### src/rtl/ahb_lite_master.sv
// ahb_lite_master
//   AHB-Lite initiator for the USB endpoint register map. Accepts single
//   read/write commands over a valid/ready handshake, issues one NONSEQ
//   transfer per command, handles hready wait states and hresp error
//   termination, and returns exactly one registered response per command.
//
//   Build option: define AHB_MASTER_PIPELINE_EN to let the address phase of
//   the next transfer overlap the data phase of the current one (BOTH state).
//   Left undefined, a command is taken only when the master is fully idle.
//
//   Ports
//     clk, n_rst                 clock, asynchronous active-low reset
//     cmd_valid/cmd_ready        command handshake
//     cmd_write/addr/size/wdata  command payload (size = bytes-1)
//     rsp_valid                  one-cycle pulse per completed command
//     rsp_rdata/rsp_error        masked read data / hresp termination flag
//     busy                       address or data phase outstanding
//     hsel..hwdata               registered AHB-Lite master outputs
//     hrdata, hready, hresp      slave response
module ahb_lite_master (
  input  logic        clk,
  input  logic        n_rst,
  input  logic        cmd_valid,
  output logic        cmd_ready,
  input  logic        cmd_write,
  input  logic [3:0]  cmd_addr,
  input  logic [1:0]  cmd_size,
  input  logic [31:0] cmd_wdata,
  output logic        rsp_valid,
  output logic [31:0] rsp_rdata,
  output logic        rsp_error,
  output logic        busy,
  output logic        hsel,
  output logic [1:0]  htrans,
  output logic [3:0]  haddr,
  output logic [1:0]  hsize,
  output logic        hwrite,
  output logic [31:0] hwdata,
  input  logic [31:0] hrdata,
  input  logic        hready,
  input  logic        hresp
);

  localparam logic [1:0] HTRANS_IDLE   = 2'b00;
  localparam logic [1:0] HTRANS_NONSEQ = 2'b10;

  // State encodes which slots hold a transfer: ADDR = address slot only,
  // DATA = data slot only, BOTH = pipelined overlap of the two.
  typedef enum logic [1:0] {
    S_IDLE = 2'd0,
    S_ADDR = 2'd1,
    S_DATA = 2'd2,
    S_BOTH = 2'd3
  } state_e;

  state_e      state_q, state_d;

  logic        a_wr_q,    a_wr_d;
  logic [3:0]  a_addr_q,  a_addr_d;
  logic [1:0]  a_size_q,  a_size_d;
  logic [31:0] a_wdata_q, a_wdata_d;

  logic        d_wr_q,    d_wr_d;
  logic [1:0]  d_size_q,  d_size_d;
  logic [31:0] d_wdata_q, d_wdata_d;

  logic        hsel_q,   hsel_d;
  logic [1:0]  htrans_q, htrans_d;
  logic [3:0]  haddr_q,  haddr_d;
  logic [1:0]  hsize_q,  hsize_d;
  logic        hwrite_q, hwrite_d;
  logic [31:0] hwdata_q, hwdata_d;

  logic        rsp_valid_q, rsp_valid_d;
  logic        rsp_error_q, rsp_error_d;
  logic [31:0] rsp_rdata_q, rsp_rdata_d;

  logic        a_vld, d_vld;
  logic        a_vld_nxt, d_vld_nxt;
  logic        cmd_acc, addr_acc, data_done;
  logic [31:0] rd_mask;

  assign a_vld = (state_q == S_ADDR) || (state_q == S_BOTH);
  assign d_vld = (state_q == S_DATA) || (state_q == S_BOTH);
  assign busy  = a_vld | d_vld;

  // An address is only taken with hready=1, so an hresp=1/hready=0 error
  // cycle ends the data phase while leaving a pending address for retry.
  assign addr_acc  = a_vld & hready;
  assign data_done = d_vld & (hready | hresp);

`ifdef AHB_MASTER_PIPELINE_EN
  assign cmd_ready = ~a_vld | addr_acc;
`else
  assign cmd_ready = ~busy;
`endif

  assign cmd_acc = cmd_valid & cmd_ready;

  always_comb begin
    unique case (d_size_q)
      2'd0:    rd_mask = 32'h0000_00FF;
      2'd1:    rd_mask = 32'h0000_FFFF;
      2'd2:    rd_mask = 32'h00FF_FFFF;
      default: rd_mask = 32'hFFFF_FFFF;
    endcase
  end

  always_comb begin
    a_wr_d    = a_wr_q;
    a_addr_d  = a_addr_q;
    a_size_d  = a_size_q;
    a_wdata_d = a_wdata_q;
    d_wr_d    = d_wr_q;
    d_size_d  = d_size_q;
    d_wdata_d = d_wdata_q;
    a_vld_nxt = a_vld;
    d_vld_nxt = d_vld;

    if (cmd_acc) begin
      a_vld_nxt = 1'b1;
      a_wr_d    = cmd_write;
      a_addr_d  = cmd_addr;
      a_size_d  = cmd_size;
      a_wdata_d = cmd_wdata;
    end else if (addr_acc) begin
      a_vld_nxt = 1'b0;
    end

    // addr_acc implies hready=1, so any outstanding data phase completes on
    // the same edge and the data slot can simply be overwritten.
    if (addr_acc) begin
      d_vld_nxt = 1'b1;
      d_wr_d    = a_wr_q;
      d_size_d  = a_size_q;
      d_wdata_d = a_wdata_q;
    end else if (data_done) begin
      d_vld_nxt = 1'b0;
    end

    unique case ({a_vld_nxt, d_vld_nxt})
      2'b00:   state_d = S_IDLE;
      2'b10:   state_d = S_ADDR;
      2'b01:   state_d = S_DATA;
      default: state_d = S_BOTH;
    endcase

    // Bus outputs are registered from the next-state slot contents.
    hsel_d   = a_vld_nxt | d_vld_nxt;
    htrans_d = a_vld_nxt ? HTRANS_NONSEQ : HTRANS_IDLE;
    haddr_d  = a_vld_nxt ? a_addr_d : '0;
    hsize_d  = a_vld_nxt ? a_size_d : '0;
    hwrite_d = a_vld_nxt & a_wr_d;
    hwdata_d = (d_vld_nxt && d_wr_d) ? d_wdata_d : '0;

    rsp_valid_d = data_done;
    rsp_error_d = data_done & hresp;
    rsp_rdata_d = (data_done && !d_wr_q && !hresp) ? (hrdata & rd_mask) : '0;
  end

  always_ff @(posedge clk or negedge n_rst) begin
    if (!n_rst) begin
      state_q     <= S_IDLE;
      a_wr_q      <= 1'b0;
      a_addr_q    <= '0;
      a_size_q    <= '0;
      a_wdata_q   <= '0;
      d_wr_q      <= 1'b0;
      d_size_q    <= '0;
      d_wdata_q   <= '0;
      hsel_q      <= 1'b0;
      htrans_q    <= HTRANS_IDLE;
      haddr_q     <= '0;
      hsize_q     <= '0;
      hwrite_q    <= 1'b0;
      hwdata_q    <= '0;
      rsp_valid_q <= 1'b0;
      rsp_error_q <= 1'b0;
      rsp_rdata_q <= '0;
    end else begin
      state_q     <= state_d;
      a_wr_q      <= a_wr_d;
      a_addr_q    <= a_addr_d;
      a_size_q    <= a_size_d;
      a_wdata_q   <= a_wdata_d;
      d_wr_q      <= d_wr_d;
      d_size_q    <= d_size_d;
      d_wdata_q   <= d_wdata_d;
      hsel_q      <= hsel_d;
      htrans_q    <= htrans_d;
      haddr_q     <= haddr_d;
      hsize_q     <= hsize_d;
      hwrite_q    <= hwrite_d;
      hwdata_q    <= hwdata_d;
      rsp_valid_q <= rsp_valid_d;
      rsp_error_q <= rsp_error_d;
      rsp_rdata_q <= rsp_rdata_d;
    end
  end

  assign hsel      = hsel_q;
  assign htrans    = htrans_q;
  assign haddr     = haddr_q;
  assign hsize     = hsize_q;
  assign hwrite    = hwrite_q;
  assign hwdata    = hwdata_q;
  assign rsp_valid = rsp_valid_q;
  assign rsp_error = rsp_error_q;
  assign rsp_rdata = rsp_rdata_q;

endmodule

### config.mk
export PLATFORM = ihp-sg13g2
export DESIGN_NAME = ahb_lite_master
export DESIGN_NICKNAME = d
export VERILOG_FILES = /design/src/rtl/ahb_lite_master.sv
export SDC_FILE = /design/constraint.sdc
export NUM_CORES = 1
export LEC_CHECK = 0
export BUFFER_PORTS_ARGS = -buffer_cell sg13g2_buf_1
export CAP_MARGIN = 20
export CORE_ASPECT_RATIO = 1.4
export CORE_MARGIN = 35
export CORE_UTILIZATION = 25
export CTS_CLUSTER_DIAMETER = 120
export DETAILED_ROUTE_END_ITERATION = 10
export GPL_TIMING_DRIVEN = 0
export PLACE_DENSITY = 0.47
export SLEW_MARGIN = 10
export SYNTH_ARGS = -nofsm -noshare
export SYNTH_HDL_FRONTEND = slang
export SYNTH_SLANG_ARGS = --single-unit
### constraint.sdc
create_clock -name clk -period 1.4 [get_ports clk]
set_input_delay 0.21 -clock clk [delete_from_list [all_inputs] [get_ports clk]]
set_output_delay 0.21 -clock clk [all_outputs]
set_load 0.1 [all_outputs]
# After elaboration in Yosys (flattened, before gate mapping)

Index checks and enable logic that the tools add are counted.

Equal/unequal tests: 7
Mux-type cells: 16
Bitwise gates (word level): 10
Reduce and logical (&&, ||, !) cells: 9

Operator list:

| kind                                                             | count |
|---|---|
| 32-bit two-way mux                                               | 3 |
| 32-bit case mux with 3 select lines                              | 1 |
| 32-bit bitwise AND                                               | 1 |
| 2-bit == test (second input constant)                            | 4 |
| 4-bit two-way mux                                                | 2 |
| 2-bit by 1-bit == test with 1-bit output (second input constant) | 3 |
| 1-bit two-way mux                                                | 6 |
| 2-bit two-way mux                                                | 3 |
| 2-bit case mux with 3 select lines                               | 1 |
| 1-bit bitwise AND                                                | 5 |
| 2-bit zero test                                                  | 2 |
| 1-bit logical AND                                                | 3 |
| 1-bit OR                                                         | 3 |
| 1-bit zero test                                                  | 2 |
| 1-bit logical OR                                                 | 2 |
| 1-bit inverter                                                   | 1 |

Bits in registers: 152
Logic and storage cells: 59

# Logic depth before layout (Yosys ltp)

Gate-level depths: netlist (run 1).

Depth in word-level cells: 8
Depth in mapped cells: 5

# Worst setup path after synthesis (run 1)

OpenSTA, ideal clock, no wires.

Path type: flip-flop to output port
From: reg state_q[1]
To: out busy
Arrival: 1153 ps
Data required time: 1190 ps
Slack: 37 ps
Cell stages (with the launch flop): 3
Buffers on the path: 0
Cells stage by stage: dfrbpq_1 > nor2_2 > inv_1

Word-level cells in the longest chain between the ends: 3

Ends and longest elaborated chain:

| element                                                                | line   | RTL |
|---|---|---|
| start, declared                                                        | 56     | `state_e state_q, state_d;` |
| start signal, assigned                                                 | 181    | `state_q <= state_d;` |
| 2-bit by 1-bit == test with 1-bit output, or another cell as far along | 83     | `assign a_vld = (state_q == S_ADDR) \|\| (state_q == S_BOTH);` |
| 1-bit logical OR, on equally long branches                             | 83, 84 |  |
| 1-bit OR (*)                                                           | 85     | `assign busy = a_vld \| d_vld;` |
| end, declared                                                          | 32     | `output logic busy,` |

Every way passes the cells marked *; elsewhere a longest branch is shown, timed or not.

# Worst setup path after layout (run 1)

From: in hresp
To: reg rsp_rdata_q[30], in the netlist rsp_rdata[30]

Word-level cells in the longest chain between the ends: 5

Ends and longest elaborated chain:

| element                   | line | RTL |
|---|---|---|
| start, declared           | 41   | `input logic hresp` |
| 1-bit OR                  | 90   | `assign data_done = d_vld & (hready \| hresp);` |
| 1-bit bitwise AND         | 90   |  |
| 1-bit logical AND         | 158  | `rsp_rdata_d = (data_done && !d_wr_q && !hresp) ? (hrdata & rd_mask) : '0;` |
| 1-bit logical AND (*)     | 158  |  |
| 32-bit two-way mux (*)    | 158  |  |
| named net rsp_rdata_d[30] | 76   | `logic [31:0] rsp_rdata_q, rsp_rdata_d;` |
| end signal, assigned      | 197  | `rsp_rdata_q <= rsp_rdata_d;` |
| end, declared             | 76   |  |

Mark *: on every way through the listed nets, which the timed path passes. The rest lies on a longest branch.
A chain may end at the register's enable or synchronous reset.

==> metrics, run 1 <==
number of max-slew violations in the final report=0; setup clock skew after layout=0.00897 ns; area occupied by registers=0.00735 mm^2; HPWL reported at the end of detailed placement=18.4 mm; Horiz. Die Dim=approximately 240 um; DR DRC count=0; clock tree sinks=150; initial antenna violation count=0; number of cells traversed by the worst hold path=3; routed length on Metal4=37 um; internal power contribution=0.0117 W; outcome=complete, but fails checks; Initial Util=25.6%; endpoints failing hold=0; worst r2r dst=a_wdata_q[19]$_DFFE_PN0P_; largest net degree at the start of global routing=17; Synth area leaders=sg13g2_dfrbpq_1 (74%), sg13g2_mux2_1 (13%), sg13g2_and2_1 (5.2%); data arrival time of the critical path=1.55 ns; vias after detailed routing=3525; highest routed metal layer=Metal4; class of the most critical setup path=input port to flop; Area growth syn-to-layout=38.4%; total wirelength of the detailed-routed design=23.7 mm; worst path required time=around 1.6 ns; via count of the first global-routing pass=4110; maximum achievable frequency=0.767 GHz; warning count from the yosys run=1; count of final setup violators=0; Post-Synthesis Mean Instance Area=28.0 um^2; clock slew seen by the registers of the worst setup and hold paths=approximately 0.02 ns; std cell rows=61; total net switching power=approximately 0.0032 W; wire length of the first global-routing pass=34.3 mm; Endpoint, Worst Hold=haddr[0]$_DFF_PN0_; library cell with the largest summed area after synthesis=sg13g2_dfrbpq_1; number of antenna-violating nets in the routed design=0; share of final-layout standard cells stronger than drive strength 1=11.2%; Metal3 wire length=about 12 mm; most frequent cells after synthesis=sg13g2_dfrbpq_1 (150), sg13g2_mux2_1 (70), sg13g2_and2_1 (57); post-detailed-route via-to-cell ratio=around 5.4; die area=slightly above 0.07 mm^2; CTS tree=built; tapcell count=0; final cell count without fillers=653; relative contribution of sequential cells to total power=51.2%; RD Place Congestion=0.564; hold slack=0.0294 ns; min-delay src=cmd_addr[0]; endpoint kind of the worst setup timing path=flop; unrepaired setup endpoints after global routing=false; worst relative slew slack=80.6%; number of H-tree branching levels=5; post-synthesis cell count=about 350; clock insertion delay at the later pin of the skew report=0.37 ns; number of max-cap violations=0; post-synth cell types=22; WL Metal2=11.9 mm; switching share of total power=21.7%; RR Startpoint=state_q[0]$_DFF_PN0_; routed wire length per instance=36.3 um; Final nets=just over 700; power share of the clock group=32.8%; static power due to leakage=1670 nW; number of nets in the synthesized netlist=429; clock period minus worst slack=1.30 ns; sequential fraction of the synthesis area=74.4%; total instance count after detailed placement=545; buffers from clock root to sink, at most=3; count of pins on the block boundary=~150; DIE HEIGHT=roughly 310 um; number of synthesized register bits=150; worst slew pin tran=0.486 ns; max-fanout violation count=1; Clock Tree Root=sg13g2_buf_8; combinational share of power=16.0%; first-pass iteration count of the detailed router=4; Peak VDD IR=between 0.008 and 0.009 V; Power Dens Cells=1090 mW/mm^2; footprint of the multi-input gates=0.00227 mm^2; count of inserted antenna diode cells=0; # port buffers=151; drt first-iter violations=a little under 80; flop2flop setup slack=0.12 ns; overall overflow remaining after global route=0; final worst-path cycle share=93.1%; total core area=0.0386 mm^2; most common cell in the synthesized netlist=sg13g2_dfrbpq_1; kind of launch point of the worst setup path=input port; number of buffers created by CTS=slightly below 50; number of cells on the worst reg-to-reg path=7; Total Routing Usage GR=4.37%; Layout fillers=~2.3k; post-synthesis cell area=0.00988 mm^2; violated checks=max-fanout violations; biggest fanout along the worst timing path=8; dominant register cell in the synthesized netlist=sg13g2_dfrbpq_1; launching instance or port of the critical path=hresp; type of the worst min-delay path=input port to flop; area share of the leading cell type in the synthesized netlist=74.4%
-- area by class of cell --
cell class	instances	area share (%)
clock inverters	10	0.398
multi-input cells	175	16.6
plain buffers	18	1.54
tie cells	1	0.0531
repair buffers	241	16.4
flip-flops and latches	150	53.7
clock buffers	49	11.0
inverters	9	0.358
-- power groups by stage --
| stage | clock [W] | sequential [W] | combinational, W |
|---|---|---|---|
| final | 0.00490 | 0.00766 | 0.00239 |
| after global routing | 0.00523 | 0.00773 | 0.00259 |
| after CTS | 0.00500 | 0.00768 | 0.00241 |
| after detailed placement | 0 | 0.00772 | 0.00232 |
| after global placement | 0 | 0.00777 | 0.00224 |
| after floorplan | 0 | 0.00838 | 0.00103 |
-- layer usage --
layer	track usage (%)	vias to the layer above
Metal4	0	0
Metal2	9.93	1620
Metal1	-	1893
Metal5	0	-
Metal3	7.75	12
-- through the flow --
| stage | utilization (%) | TNS (ns) | total power (W) | worst slack [ns] | area [um^2] |
|---|---|---|---|---|---|
| 2_1_floorplan | - | 0 | 0.00941 | 0.0374 | 9880 |
| 3_3_place_gp | 28.4 | -385.00 | 0.0100 | -2.66 | 11000 |
| 3_5_place_dp | 29.2 | -4.06 | 0.0100 | -0.314 | 11300 |
| 4_1_cts | 34.9 | 0 | 0.0151 | 0.0344 | 13500 |
| 5_1_grt | 35.4 | 0 | 0.0155 | 0.00735 | 13700 |
| 6_report | 35.4 | 0 | 0.0150 | 0.0960 | 13700 |
-- how the worst max path moves through the flow --
stage	endpoint	cells past startpoint
after floorplan	busy	2
after global placement	rsp_rdata[16]$_DFF_PN0_	1
after detailed placement	hwdata[29]$_DFF_PN0_	8
after CTS	hwdata[29]$_DFF_PN0_	7
after global routing	cmd_ready	3
final	rsp_rdata[30]$_DFF_PN0_	7
-- kinds of logic after synthesis --
logic type / after synthesis / synth area share (%)
multiplexers: 71 / 13.1
other: 1 / 0.0734
AO/OA/AOI/OAI: 10 / 0.918
flip-flops: 150 / 74.4
AND/OR/NAND/NOR: 94 / 8.96
buffers and inverters: 27 / 2.63
-- critical path: stages --
cell and delay [ns]:
sg13g2_dlygate4sd3_1 0.39, sg13g2_buf_1 0.10, sg13g2_nand2b_1 0.15, sg13g2_nor3_2 0.21, sg13g2_buf_2 0.14, sg13g2_buf_1 0.17, sg13g2_and3_1 0.17
-- state kept, by name (all words and copies together), names as in the netlist --
signal	flops
hsize	2
haddr	4
hsel	1
d_wdata_q	32
d_wr_q	1
hwrite	1
rsp_valid	1
rsp_rdata	32
rsp_error	1
d_size_q	2
state_q	2
a_wr_q	1
a_size_q	2
hwdata	32
a_wdata_q	32
a_addr_q	4
-- cells in the final DEF (no fill, tap or decap), drive strengths merged --
| cell | instances |
|---|---|
| buf | 260 |
| nor2b | 1 |
| dfrbpq | 150 |
| nand2b | 3 |
| inv | 19 |
| nor2 | 4 |
| mux2 | 71 |
| dlygate4sd3 | 48 |
| o21ai | 10 |
| tielo | 1 |
| nand2 | 9 |
| and2 | 57 |
| nand3 | 8 |
| nor3 | 2 |
| nand3b | 1 |
| nand4 | 1 |
| and3 | 8 |
-- what timing repair did --
item | in CTS | in global routing
gates resized for setup | 6 | 7
setup buffers | 1 | 0
hold buffers | 37 | 11
endpoints found under the hold margin | 37 | 11
endpoints found under the setup margin | 41 | 21
(Power assumes the default switching activity.)
==> inputs of run 2 (changes only) <==
--- a/config.mk
+++ b/config.mk
@@ -7,7 +7,6 @@
 export LEC_CHECK = 0
 export BUFFER_PORTS_ARGS = -buffer_cell sg13g2_buf_1
 export CAP_MARGIN = 20
-export CORE_ASPECT_RATIO = 1.4
 export CORE_MARGIN = 35
 export CORE_UTILIZATION = 25
 export CTS_CLUSTER_DIAMETER = 120
==> metrics, run 2 (synthesized netlist as in run 1, its figures left out) <==
total instance count after detailed placement=546 (+0.18%); Layout fillers=2369 (+0.89%); final cell count without fillers=645 (-1.2%); via count of the first global-routing pass=4028 (-2.0%); routed length on Metal4=46 um (+24%); clock insertion delay at the later pin of the skew report=0.37 ns (about the same); outcome=complete, but fails checks; HPWL reported at the end of detailed placement=18.5 mm (+0.88%); data arrival time of the critical path=1.06 ns (-0.49 ns); GRT busiest layer=Metal2; total wirelength of the detailed-routed design=23.7 mm (about the same); routed wire length per instance=36.7 um (+1.2%); violated checks=max-fanout violations; endpoint kind of the worst setup timing path=primary output; CTS tree=built; number of H-tree branching levels=5 (unchanged); tapcell count=0 (unchanged); Total Routing Usage GR=4.35% (-0.020 points); biggest fanout along the worst timing path=8 (unchanged); crit path max-delay cell type=sg13g2_dfrbpq_1; initial antenna violation count=0 (unchanged); total core area=0.0383 mm^2 (-0.82%); drt first-iter violations=141 (+83%); endpoints failing hold=0 (unchanged); Final nets=713 (-1.1%); worst path required time=1.19 ns (-0.45 ns); RD Place Congestion=0.562 (-0.51%); Metal2 demand-to-capacity share in global routing=10.5% (+0.60 points); die area=0.0723 mm^2 (-0.54%); worst slew pin tran=0.470 ns (-0.0153 ns); kind of launch point of the worst setup path=flop; Initial Util=25.8% (+0.21 points); static power due to leakage=1660 nW (-1.2%); Power Dens Cells=1100 mW/mm^2 (+0.87%); leading cell type in the layout, fill and taps excluded=sg13g2_buf_1; number of max-cap violations=0 (unchanged); buffers from clock root to sink, at most=3 (unchanged); setup clock skew after layout=0.00352 ns (-0.00545 ns); number of antenna-violating nets in the routed design=0 (unchanged); clock period minus worst slack=1.27 ns (-0.0369 ns); post-detailed-route via-to-cell ratio=5.45 (+0.98%); clock tree sinks=150 (unchanged); core utilization of the finished layout=35.3% (-0.12 points); count of inserted antenna diode cells=0 (unchanged); commonest cells after routing, fill and taps aside=sg13g2_buf_1 (197), sg13g2_dfrbpq_1 (150), sg13g2_mux2_1 (70), sg13g2_and2_1 (57), sg13g2_dlygate4sd3_1 (39); DIE HEIGHT=269 um (-12%); first-pass iteration count of the detailed router=4 (unchanged); Horiz. Die Dim=269 um (+13%); share of final-layout standard cells stronger than drive strength 1=10.7% (-0.48 points); Area growth syn-to-layout=36.8%; number of buffers created by CTS=49 (unchanged); maximum achievable frequency=0.789 GHz (+2.9%); Slowest Stage Delay on Critical Path=0.22 ns (-0.17 ns); std cell rows=51 (-16%); kind of cell adding the most delay to the critical path=buffers and inverters; worst relative slew slack=81.2% (+0.61 points); count of final setup violators=0 (unchanged); class of the most critical setup path=flop to primary output; wire length of the first global-routing pass=34.0 mm (-0.67%); WL Metal2=12.7 mm (+6.1%); # port buffers=151 (unchanged); Metal3 track demand over resource=7.19% (-0.56 points); DR DRC count=0 (unchanged); Clock Tree Root=sg13g2_buf_8; Peak VDD IR=0.00946 V (+13%); type of the worst min-delay path=input port to flop; number of max-slew violations in the final report=0 (unchanged); count of pins on the block boundary=154 (unchanged); routing usage on Metal4=0% (unchanged); crit-path cells=nor2_2, buf_2, buf_4; Metal3 wire length=11.0 mm (-6.4%); final worst-path cycle share=90.5% (-2.6 points); unrepaired setup endpoints after global routing=false; largest net degree at the start of global routing=17 (unchanged); max-fanout violation count=1 (unchanged); clock slew seen by the registers of the worst setup and hold paths=0.03 ns (about the same); overall overflow remaining after global route=0 (unchanged); vias after detailed routing=3516 (-0.26%); CP bufs+invs=2 (-2)
==> run 2: cell types whose count changed in the layout (fill, tap and decap cells not counted), sizes merged <==
cell,delta
dlygate4sd3,-9
buf,+1
==> run 2: tightest hold or removal path: cells and delay by family <==
kind,cells,cell delay [ns]
AO/OA/AOI/OAI,1,0.04
buffers and inverters,1,0.06
AND/OR/NAND/NOR,1,0.04
==> run 2: path summary, 6_finish.rpt <==
check,startpoint,endpoint,slack [ns],cells past startpoint
max in group asynchronous,n_rst,a_wdata_q[20]$_DFFE_PN0P_,0.57,4
min reg2reg,d_size_q[1]$_DFFE_PN0P_,d_size_q[1]$_DFFE_PN0P_,0.29,2
min,cmd_addr[3],haddr[3]$_DFF_PN0_,0.02,3
max reg2reg,state_q[1]$_DFF_PN0_,a_wdata_q[25]$_DFFE_PN0P_,0.14,7
min in group asynchronous,n_rst,hwdata[24]$_DFF_PN0_,0.44,3
max,state_q[1]$_DFF_PN0_,cmd_ready,0.13,3
==> run 2: layout make-up <==
cell class | count | area, um^2 | share of cell area [%]
clock inverter | 10 | 54.4 | 0.403
inverter | 9 | 49.0 | 0.362
sequential | 150 | 7350 | 54.3
clock buffer | 49 | 1500 | 11.1
multi-input combinational | 175 | 2270 | 16.8
timing repair buffer | 233 | 2080 | 15.4
tie | 1 | 7.26 | 0.0537
buffer | 18 | 210 | 1.56
==> run 2: timing repair <==
| item | in CTS | in global routing |
|---|---|---|
| endpoints found under the hold margin | 34 | 5 |
| setup buffers | 0 | 1 |
| gates resized for setup | 4 | 3 |
| hold buffers | 34 | 5 |
| endpoints found under the setup margin | 38 | 34 |
==> run 2: where the power goes <==
part | total, W | internal, W | switching (W)
Clock | 0.00487 | 0.00341 | 0.00146
Combinational | 0.00238 | 0.000894 | 0.00148
Sequential | 0.00766 | 0.00739 | 0.000274
Total | 0.0149 | 0.0117 | 0.00322
==> run 2: metrics by stage <==
step                hold WS (ns)  power [W]  setup TNS, ns  worst slack [ns]  instance area (um^2)
floorplan                  0.272    0.00941              0            0.0374                  9880
global placement           0.285     0.0100        -376.33             -2.58                 11000
detailed placement         0.286     0.0100          -1.97            -0.216                 11300
CTS                      0.00291     0.0150              0           0.00878                 13400
global route            0.000253     0.0155              0            0.0345                 13500
finish                    0.0237     0.0149              0             0.133                 13500
==> run 2: per-layer routing <==
| metal | vias up | part of all wire (%) |
|---|---|---|
| Metal1 | 1877 | - |
| Metal2 | 1625 | 53 |
| Metal3 | 14 | 46 |
| Metal4 | 0 | 0.19 |
| Metal5 | - | 0 |
